<file path="config.mk">
export PLATFORM = ihp-sg13g2
export DESIGN_NAME = aes_round_key_gen
export DESIGN_NICKNAME = d
export VERILOG_FILES = /design/src/rtl/aes_round_key_gen.sv
export SDC_FILE = /design/constraint.sdc
export NUM_CORES = 1
export LEC_CHECK = 0
export ABC_AREA = 1
export BUFFER_PORTS_ARGS = -buffer_cell sg13g2_buf_2
export CAP_MARGIN = 5
export CORE_AREA = 30 30 356 229
export CTS_CLUSTER_DIAMETER = 40
export DETAILED_ROUTE_END_ITERATION = 6
export DIE_AREA = 0 0 386 259
export GPL_TIMING_DRIVEN = 0
export PLACE_DENSITY = 0.83
export SLEW_MARGIN = 25
export SYNTH_ARGS = -nofsm -noshare
export SYNTH_HDL_FRONTEND = slang
export SYNTH_SLANG_ARGS = --single-unit
export TNS_END_PERCENT = 1
</file>
<file path="constraint.sdc">
create_clock -name clk -period 5.2 [get_ports clk]
set_clock_uncertainty 0.1 [all_clocks]
set_input_delay 0 -clock clk [delete_from_list [all_inputs] [get_ports clk]]
set_output_delay 0 -clock clk [all_outputs]
set_load 0.03 [all_outputs]
</file>
<file path="src/rtl/aes_round_key_gen.sv">
// Sequential AES-128 key schedule streaming round keys 0..10 over valid/ready.
// Optional reverse-order (decrypt) emission via a key store: define AES_KEYEXP_DEC_EN.
module aes_round_key_gen #(
    parameter int          NR    = 10,
    parameter logic [7:0]  RCON0 = 8'h01
) (
    input  logic          clk,
    input  logic          rst_n,
    input  logic [127:0]  key_in,
    input  logic          start,
    input  logic          dec_mode,
    output logic          busy,
    output logic          rk_valid,
    input  logic          rk_ready,
    output logic [31:0]   K0_out,
    output logic [31:0]   K1_out,
    output logic [31:0]   K2_out,
    output logic [31:0]   K3_out,
    output logic [3:0]    rk_round,
    output logic          done
);

    localparam logic [3:0] LAST = 4'(NR);

    localparam logic [2047:0] SBOX = {
        128'h637c777bf26b6fc53001672bfed7ab76, 128'hca82c97dfa5947f0add4a2af9ca472c0,
        128'hb7fd9326363ff7cc34a5e5f171d83115, 128'h04c723c31896059a071280e2eb27b275,
        128'h09832c1a1b6e5aa0523bd6b329e32f84, 128'h53d100ed20fcb15b6acbbe394a4c58cf,
        128'hd0efaafb434d338545f9027f503c9fa8, 128'h51a3408f929d38f5bcb6da2110fff3d2,
        128'hcd0c13ec5f974417c4a77e3d645d1973, 128'h60814fdc222a908846eeb814de5e0bdb,
        128'he0323a0a4906245cc2d3ac629195e479, 128'he7c8376d8dd54ea96c56f4ea657aae08,
        128'hba78252e1ca6b4c6e8dd741f4bbd8b8a, 128'h703eb5664803f60e613557b986c11d9e,
        128'he1f8981169d98e949b1e87e9ce5528df, 128'h8ca1890dbfe6426841992d0fb054bb16
    };

    // Byte b sits at bit 8*(255-b)+7, which is simply {~b, 3'b111}.
    function automatic logic [7:0] sbox(input logic [7:0] b);
        logic [10:0] idx;
        idx = {~b, 3'b111};
        return SBOX[idx -: 8];
    endfunction

    function automatic logic [31:0] sub_word(input logic [31:0] w);
        return {sbox(w[31:24]), sbox(w[23:16]), sbox(w[15:8]), sbox(w[7:0])};
    endfunction

    function automatic logic [7:0] xtime(input logic [7:0] b);
        return {b[6:0], 1'b0} ^ (b[7] ? 8'h1b : 8'h00);
    endfunction

    typedef enum logic [1:0] {
        IDLE = 2'd0,
        EMIT = 2'd1
`ifdef AES_KEYEXP_DEC_EN
        , GEN = 2'd2
`endif
    } state_t;

    state_t         state_q, state_d;
    logic [127:0]   key_q, key_d;
    logic [3:0]     round_q, round_d;
    logic [7:0]     rcon_q, rcon_d;
    logic           done_q, done_d;
    logic [127:0]   step_key;
    logic [31:0]    t_word, n0, n1, n2, n3;
    logic           is_dec;

`ifdef AES_KEYEXP_DEC_EN
    logic           dec_q, dec_d;
    logic [127:0]   store_q [0:NR];
    logic           store_we;
    logic [3:0]     store_idx;
    logic [127:0]   store_wdata;
    assign is_dec = dec_q;
`else
    logic           unused_dec_mode;
    assign unused_dec_mode = dec_mode;
    assign is_dec = 1'b0;
`endif

    // One forward key-schedule step from the currently held round key.
    always_comb begin
        t_word   = sub_word({key_q[23:0], key_q[31:24]}) ^ {rcon_q, 24'h0};
        n0       = key_q[127:96] ^ t_word;
        n1       = key_q[95:64] ^ n0;
        n2       = key_q[63:32] ^ n1;
        n3       = key_q[31:0] ^ n2;
        step_key = {n0, n1, n2, n3};
    end

    always_comb begin
        state_d = state_q;
        key_d   = key_q;
        round_d = round_q;
        rcon_d  = rcon_q;
        done_d  = 1'b0;
`ifdef AES_KEYEXP_DEC_EN
        dec_d       = dec_q;
        store_we    = 1'b0;
        store_idx   = 4'd0;
        store_wdata = key_in;
`endif
        unique case (state_q)
            IDLE: begin
                if (start) begin
                    key_d   = key_in;
                    round_d = 4'd0;
                    rcon_d  = RCON0;
                    state_d = EMIT;
`ifdef AES_KEYEXP_DEC_EN
                    dec_d    = dec_mode;
                    store_we = dec_mode;
                    if (dec_mode) state_d = GEN;
`endif
                end
            end
`ifdef AES_KEYEXP_DEC_EN
            // The working register ends GEN holding key NR, ready to present first.
            GEN: begin
                key_d       = step_key;
                round_d     = round_q + 4'd1;
                rcon_d      = xtime(rcon_q);
                store_we    = 1'b1;
                store_idx   = round_q + 4'd1;
                store_wdata = step_key;
                if (round_q == LAST - 4'd1) state_d = EMIT;
            end
`endif
            EMIT: begin
                if (rk_ready) begin
                    if (is_dec ? (round_q == 4'd0) : (round_q == LAST)) begin
                        state_d = IDLE;
                        done_d  = 1'b1;
                    end else if (is_dec) begin
`ifdef AES_KEYEXP_DEC_EN
                        key_d   = store_q[round_q - 4'd1];
`endif
                        round_d = round_q - 4'd1;
                    end else begin
                        key_d   = step_key;
                        round_d = round_q + 4'd1;
                        rcon_d  = xtime(rcon_q);
                    end
                end
            end
            default: state_d = IDLE;
        endcase
    end

    always_ff @(posedge clk or negedge rst_n) begin
        if (!rst_n) begin
            state_q <= IDLE;
            key_q   <= '0;
            round_q <= 4'd0;
            rcon_q  <= RCON0;
            done_q  <= 1'b0;
`ifdef AES_KEYEXP_DEC_EN
            dec_q   <= 1'b0;
`endif
        end else begin
            state_q <= state_d;
            key_q   <= key_d;
            round_q <= round_d;
            rcon_q  <= rcon_d;
            done_q  <= done_d;
`ifdef AES_KEYEXP_DEC_EN
            dec_q   <= dec_d;
`endif
        end
    end

`ifdef AES_KEYEXP_DEC_EN
    always_ff @(posedge clk) begin
        if (store_we) store_q[store_idx] <= store_wdata;
    end
`endif

    assign busy     = (state_q != IDLE);
    assign rk_valid = (state_q == EMIT);
    assign K0_out   = key_q[127:96];
    assign K1_out   = key_q[95:64];
    assign K2_out   = key_q[63:32];
    assign K3_out   = key_q[31:0];
    assign rk_round = round_q;
    assign done     = done_q;

endmodule

</file>
# Word level (Yosys, flattened, before mapping)
# Cells that the tools add are included.
# totals
ff_bits	143
in_bits	133
# op_classes
reduce_logical	5
muxes	20
n_addsub	1
n_eq_ne	6
n_shift	4
bitwise_logic	10
# ops
cell	n
2055-bit by 12-bit indexed part select with 8-bit output, first input constant	4
128-bit 2-to-1 mux	3
128-bit one-hot mux with 2 select lines	1
32-bit XOR	5
8-bit NOT	4
8-bit 2-to-1 mux	3
8-bit one-hot mux with 2 select lines	1
4-bit 2-to-1 mux	3
4-bit one-hot mux with 2 select lines	1
8-bit by 5-bit XOR with 8-bit output	1
2-bit 2-to-1 mux	3
5-bit 2-to-1 mux	1
4-bit by 1-bit adder with 4-bit output, second input constant	1
4-bit == test, second input constant	1
2-bit by 1-bit inequality test with 1-bit output, second input constant	2
2-bit inequality test, second input constant	2
2-bit one-hot mux with 2 select lines	1
4-bit AND reduction	1
2-bit nonzero test	2
1-bit 2-to-1 mux	3
3-bit AND reduction	1
2-bit by 1-bit == test with 1-bit output, second input constant	1
2-bit logical NOT	1

# Depth between registers and ports, before layout
# Gate-level depths: netlist (run 1).
# depth
word_depth	10
ltp_mapped	25

# Worst setup path before layout (run 1)
# No wires, ideal clock.
# synth_path
path_type	reg-to-reg
startpoint	register key_q[0]
endpoint	register key_q[11]
required_time_ns	4.982
synth_period_minus_slack_ns	1.873
slack_ns	3.327
stages_incl_launch_ff	20
arrival_time_ns	1.655
path_cell_list	dfrbpq_1 -> buf_8 -> buf_16 -> inv_4 -> buf_8 -> nor2_2 -> buf_8 -> nand2_2 -> nand2_2 -> nand2_2 -> o21ai_1 -> nand3_1 -> nand3_1 -> nand3_1 -> nand3_1 -> nand3_1 -> nand3_1 -> nand3_1 -> nand2b_2 -> nand2_2
# synth_via
elab_chain_cells	10
# synth_lines
item	line	text
start: declaration	60	logic [127:0] key_q, key_d;
start signal: assignment	162	key_q <= key_d;
8-bit NOT	39	idx = {~b, 3'b111};
2055-bit by 12-bit indexed part select with 8-bit output	40	return SBOX[idx -: 8];
32-bit XOR	83	t_word = sub_word({key_q[23:0], key_q[31:24]}) ^ {rcon_q, 24'h0};
32-bit XOR	84	n0 = key_q[127:96] ^ t_word;
32-bit XOR	85	n1 = key_q[95:64] ^ n0;
32-bit XOR	86	n2 = key_q[63:32] ^ n1;
32-bit XOR	87	n3 = key_q[31:0] ^ n2;
128-bit 2-to-1 mux	131	if (is_dec ? (round_q == 4'd0) : (round_q == LAST)) begin
128-bit 2-to-1 mux	130	if (rk_ready) begin
128-bit one-hot mux with 2 select lines	103	unique case (state_q)
# No other way between the ends. The select of a mux whose other input is x is not followed.
# A chain may end at the register's enable or synchronous reset.

# Worst setup path after layout (run 1)
# layout_path
startpoint	register key_q[27]
endpoint	register key_q[6]
# Same word-level chain as after synthesis.

==> results of run 1 <==
[worst reg2reg max path, delay by kind of cell, from the launching register on]
kind                   cells  stage delay (ns)
flip-flops                 1             0.20
AND/OR/NAND/NOR           13             1.49
buffers and inverters      8             1.52
[layer usage]
layer	track usage	share of wire
Metal4	0.0776	0.19
Metal3	0.339	0.39
Metal5	0.0517	0.10
Metal2	0.401	0.32
[layout make-up]
class / count / area, µm²
multi-input combinational: 2899 / 25300
fill: 3264 / 17500
sequential: 142 / 6960
timing repair buffer: 627 / 6190
inverter: 306 / 1960
clock buffer: 49 / 2220
clock inverter: 14 / 76.2
buffer: 255 / 3730
[synthesized netlist by cell type (2+ instances only)]
| cell | instances |
|---|---|
| o21ai_1 | 380 |
| nand2b_2 | 6 |
| inv_2 | 42 |
| buf_1 | 70 |
| dfrbpq_1 | 142 |
| nand4_1 | 9 |
| buf_16 | 15 |
| and2_1 | 12 |
| nand3_1 | 476 |
| nor2b_1 | 36 |
| inv_1 | 238 |
| nor3_1 | 34 |
| buf_2 | 74 |
| inv_8 | 7 |
| a221oi_1 | 2 |
| buf_4 | 43 |
| nor2_2 | 82 |
| buf_8 | 53 |
| a22oi_1 | 15 |
| nand2_1 | 825 |
| nand2_2 | 281 |
| a21oi_1 | 340 |
| a21o_1 | 7 |
| xor2_1 | 6 |
| nand2b_1 | 111 |
| inv_4 | 18 |
| nor4_1 | 4 |
| a21oi_2 | 9 |
| nor2_1 | 239 |
| nand3b_1 | 11 |
| xnor2_1 | 12 |
[sequential cells by signal (all words and copies together) (netlist names)]
signal,flops
done,1
key_q,128
rcon_q,8
rk_round,4
state_q,1
[cells by family after synthesis]
kind of cell	Yosys count	synth area share
XOR/XNOR	18	0.00688
flip-flops	142	0.183
buffers and inverters	561	0.150
AO/OA/AOI/OAI	753	0.183
AND/OR/NAND/NOR	2128	0.477
[path summary, 6_finish.rpt]
check                                       from                    end  slack (ns)  cells after the start
min                                   key_in[27]  key_q[27]$_DFFE_PN0P_        0.02                      5
max                        key_q[27]$_DFFE_PN0P_   key_q[6]$_DFFE_PN0P_        1.78                     21
max in group asynchronous                  rst_n  key_q[39]$_DFFE_PN0P_        3.78                      6
min reg2reg                key_q[38]$_DFFE_PN0P_  key_q[38]$_DFFE_PN0P_        0.21                      2
max reg2reg                key_q[27]$_DFFE_PN0P_   key_q[6]$_DFFE_PN0P_        1.78                     21
min in group asynchronous                  rst_n  key_q[56]$_DFFE_PN0P_        0.21                      3
[per-stage QoR]
| step | std cells | hold WS (ns) |
|---|---|---|
| CTS | 4292 | 0.0377 |
| detailed placement | 4102 | 0.0994 |
| global placement | 3868 | 0.103 |
| global route | 4292 | 0.0655 |
| finish | 4292 | 0.0237 |
| floorplan | 3602 | -0.00299 |
[timing repair]
item | CTS | global route
hold buffers | 127 | 0
endpoints found under the hold margin | 131 | 0
setup buffers | 0 | 0
==> results.toml, run 1 <==
[grt]
grt_pass1_wl_um = 237000
grt_max_degree = 17
grt_pass1_vias = 29900
overflow = 0
gr-usage-all-layers = 0.215
antenna_found_initial = 0

[routing]
routed_wl_um = 172000
dr.pass1.iters = 7
route.detailed.drc = 41
vias = 32200
drt-metal2-wl_um = 54800
drtAntennaViolNets = 0
wl_per_cell_um = 40.2
dr_wl_metal4_um = 32100
wl_metal3_um = 67500
first_iter_violations = 5161
viasPerCell = 7.51

[final_layout]
layout.cells.most_common = "nand2_1"
layout.nets = 4413
final_area_um2 = 46500
fin_util = 0.727
final_cell_mix = "nand2_1, nand3_1, o21ai_1, buf_2, a21oi_1"
syn_to_final_growth_pct = 22.3
diodes = 0
drive_above_1_share = 0.221

[status]
violations = "DRC, fanout limit"
status = "finished, violations left"

[synthesis]
synth_top_area_cell = "dfrbpq_1"
synth_flop_cell = "dfrbpq_1"
synth_area_um2 = 38000
yosysSeqAreaShare = 0.183
synth_top_area_frac = 0.183
synth_seq_cells = 142
syn-num-nets = 3735
yosysUniqueCellTypes = 34
syn_inst = 3602
yosys_warnings = 1
synth_area_leaders = "dfrbpq_1, nand2_1, nand3_1"
synth.avg_cell_area_um2 = 10.5

[timing]
hold_viol = 0
max_freq_mhz = 292
drv_fanout = 1
finalCriticalPeriod_ns = 3.42
tightest_slew_ns = 0.489
finalSetupViolations = 0
slew_violations = 0
max_slew_margin = 0.805
setup_ws_ns = 1.78
min_period_over_period = 0.658
tns_ns = 0
rsz0062_at_grt = "no"

[clock_tree]
clk_pin_slew_ns = 0.02
cts-root-buf = "buf_16"
clock_sinks = 142
cts_tree = "built"
clk_latency_ns = 0.34
cts-htree-levels = 5
cts.path.max_buffers = 3
cts_buffers = 49
cts-resized-gates = 0

[setup_path]
critPathArrivalTime_ns = 3.52
crit_path_end_kind = "register"
cp.required_ns = 5.30
cp-start-kind = "register"
worstPathCellList = "buf_8 > buf_1 > buf_8 > buf_1 > buf_8 > buf_1 > buf_4 > buf_1 > nand3_1 > nand3_1 > nand3_1 > nand2_1 > nand3_1 > nand3_1 > nand3_1 > nand2_1 > nand2b_2 > nand3_1 > nand3_1 > nand2b_1 > nand2_1"
path_buf_inv = 8
max_stage_delay_ns = 0.32
setup.worst_path.class = "reg -> reg"
cp_max_fo = 8
cpMostUsedCell = "nand3_1"
cpLargestDelayFamily = "simple AND/OR/NAND/NOR gates"
cp_slowest_cell = "nand3_1"

[floorplan]
die_w_um = 386
num_tap_cells = 0
initial_core_util = 0.594
die_area_um2 = 100000
io_pins = 268
fp.dieH_um = 259
core_area_um2 = 64000
rows = 52

[place]
routabilityCongestion = 0.816
place_area_um2 = 42100
portBuffers = 266
detailed_place_hpwl_um = 136000
place_ws_ns = 1.90

[min_path]
hp-class = "in -> reg"

[run]
cap_violations = 0
Power of run 1 is left out: the tool's default activity adds up to more than one toggle a clock period on the data nets, which glitch-free logic cannot reach.
==> inputs of run 2 (changes only) <==
--- a/config.mk
+++ b/config.mk
@@ -5,15 +5,15 @@
 export SDC_FILE = /design/constraint.sdc
 export NUM_CORES = 1
 export LEC_CHECK = 0
-export ABC_AREA = 1
+export ABC_AREA = 0
 export BUFFER_PORTS_ARGS = -buffer_cell sg13g2_buf_2
 export CAP_MARGIN = 5
-export CORE_AREA = 30 30 356 229
+export CORE_AREA = 30 30 387 248
 export CTS_CLUSTER_DIAMETER = 40
 export DETAILED_ROUTE_END_ITERATION = 6
-export DIE_AREA = 0 0 386 259
+export DIE_AREA = 0 0 417 278
 export GPL_TIMING_DRIVEN = 0
-export PLACE_DENSITY = 0.83
+export PLACE_DENSITY = 0.81
 export SLEW_MARGIN = 25
 export SYNTH_ARGS = -nofsm -noshare
 export SYNTH_HDL_FRONTEND = slang
==> constraint.sdc (replaced) <==
create_clock -name clk -period 3.5 [get_ports clk]
set_clock_uncertainty 0.1 [all_clocks]
set_input_delay 0 -clock clk [delete_from_list [all_inputs] [get_ports clk]]
set_output_delay 0 -clock clk [all_outputs]
set_load 0.03 [all_outputs]
==> results.toml, run 2 <==
[final_layout]
layout.cells.most_common = "buf_1"
top_register = "key_q"
multiInputGateArea_um2 = 30800
drive_above_1_share = 0.168
final_area_um2 = 55600
largest_register_ffs = 128
syn_to_final_growth_pct = 22.1
fillers = 3667
seq_area_um2 = 6960
layout.nets = 4908
fin_util = 0.724
diodes = 0
final_cell_mix = "buf_1, o21ai_1, buf_2, a21oi_1, nor2_1"

[status]
status = "finished, violations left"
violations = "DRC, fanout limit, setup timing"

[timing]
finalSetupViolations = 26
max_slew_margin = 0.707
min_period_over_period = 1.12
max_freq_mhz = 256
rsz0062_at_grt = "yes"
hold_viol = 0
slew_violations = 0
drv_fanout = 1
tightest_slew_ns = 0.735
tns_ns = -1.96
setup_ws_ns = -0.404
finalCriticalPeriod_ns = 3.90
holdWs_ns = 0.0368

[grt]
overflow = 0
grt_max_degree = 17
grt_pass1_wl_um = 311000
gr-usage-all-layers = 0.244
antenna_found_initial = 0
grt_pass1_vias = 36600

[place]
place_area_um2 = 51000
routabilityCongestion = 0.866
portBuffers = 265
detailed_place_hpwl_um = 180000

[synthesis]
synth_top_area_cell = "dfrbpq_1"
synth_flop_cell = "dfrbpq_1"
synth_common_cells = "o21ai_1, a21oi_1, nor2_1"
syn-num-nets = 4038
yosys_warnings = 1
synth.most_common_cell = "o21ai_1"
yosysUniqueCellTypes = 40
synth_area_um2 = 45600
synth.avg_cell_area_um2 = 11.7
synth_top_area_frac = 0.153
yosysSeqAreaShare = 0.153
synth_area_leaders = "dfrbpq_1, o21ai_1, a21oi_1"
syn_inst = 3905
synth_seq_cells = 142

[clock_tree]
cts_buffers = 49
cts_tree = "built"
clk_latency_ns = 0.33
clk_pin_slew_ns = 0.03
cts-htree-levels = 5
cts-root-buf = "buf_16"
clock_sinks = 142
cts.path.max_buffers = 3

[floorplan]
core_area_um2 = 76800
num_tap_cells = 0
initial_core_util = 0.593
rows = 57
die_area_um2 = 116000
fp.dieH_um = 278
io_pins = 268
die_w_um = 417

[routing]
wl_per_cell_um = 47.7
drtAntennaViolNets = 0
vias = 40500
first_iter_violations = 6931
wl_metal3_um = 86500
dr_wl_metal4_um = 42300
viasPerCell = 8.47
route.detailed.drc = 3
dr.pass1.iters = 7
drt-metal2-wl_um = 65700
routed_wl_um = 229000

[setup_path]
crit_path_end_kind = "register"
reg2reg_slack_ns = -0.40
cp-start-kind = "register"
cp_max_fo = 8
critPathArrivalTime_ns = 3.88
cp.required_ns = 3.48
setup.worst_path.class = "reg -> reg"

[run]
cap_violations = 0

[min_path]
hp-class = "in -> reg"
## run 2: cell types whose count changed after synthesis, sizes merged, moves of 104 or more
cell and change:
nand2 -851, inv -193, nand3 -319, buf +334, a221oi +202, a22oi +129, xnor2 +104, o21ai +147
## run 2: cell type report
cell class,count,share of cell area
Clock buffer,49,0.0399
Buffer,589,0.130
Sequential cell,142,0.125
Clock inverter,14,0.00137
Timing Repair Buffer,819,0.139
Inverter,113,0.0120
Multi-Input combinational cell,3061,0.553
## run 2: what timing repair did
item                                    4_1_cts  5_1_grt
pin swaps                                     9       13
resized for setup                            20       23
setup buffers                                 5       11
hold buffers                                124        0
endpoints found under the setup margin       33       36
hold endpoints to repair                    125        0
## run 2: kinds of logic after synthesis
kind of cell	synth area share
AO/OA/AOI/OAI	0.306
flip-flops	0.153
multiplexers	0.0291
AND/OR/NAND/NOR	0.291
XOR/XNOR	0.0474
buffers and inverters	0.174
## run 2: critical path, cell delays in order, from the launching register on
cell and delay [ns]:
dfrbpq_1 0.22, buf_2 0.14, buf_4 0.12, buf_1 0.22, buf_8 0.14, buf_1 0.24
buf_4 0.19, buf_1 0.21, buf_2 0.19, buf_1 0.24, nand2b_1 0.16, a22oi_1 0.30
a21o_1 0.15, nand4_1 0.31, xnor2_1 0.19, and3_1 0.11, nor4_1 0.40
## run 2: metal layers
metal | track usage | up-vias | share of wire
Metal5 | 0.0847 | - | 0.15
Metal4 | 0.0775 | 2422 | 0.19
Metal3 | 0.387 | 5811 | 0.38
Metal2 | 0.426 | 16700 | 0.29
Metal1 | - | 15600 | -
## run 2: metrics by stage
step | cells | setup slack, ns
global route | 4787 | -0.0988
CTS | 4776 | -0.165
finish | 4787 | -0.404
floorplan | 3905 | 1.45
detailed placement | 4584 | -0.469
global placement | 4170 | 0.323
## run 2: final timing paths
kind,from,end,cells past startpoint
min in group asynchronous,rst_n,key_q[18]$_DFFE_PN0P_,3
max in group asynchronous,rst_n,key_q[1]$_DFFE_PN0P_,6
hold / removal,key_in[25],key_q[25]$_DFFE_PN0P_,3
setup reg to reg,key_q[5]$_DFFE_PN0P_,key_q[9]$_DFFE_PN0P_,16
setup / recovery,key_q[5]$_DFFE_PN0P_,key_q[9]$_DFFE_PN0P_,16
hold reg to reg,rk_round[3]$_DFFE_PN0P_,rk_round[3]$_DFFE_PN0P_,1
Power of run 2 is left out for the same reason.
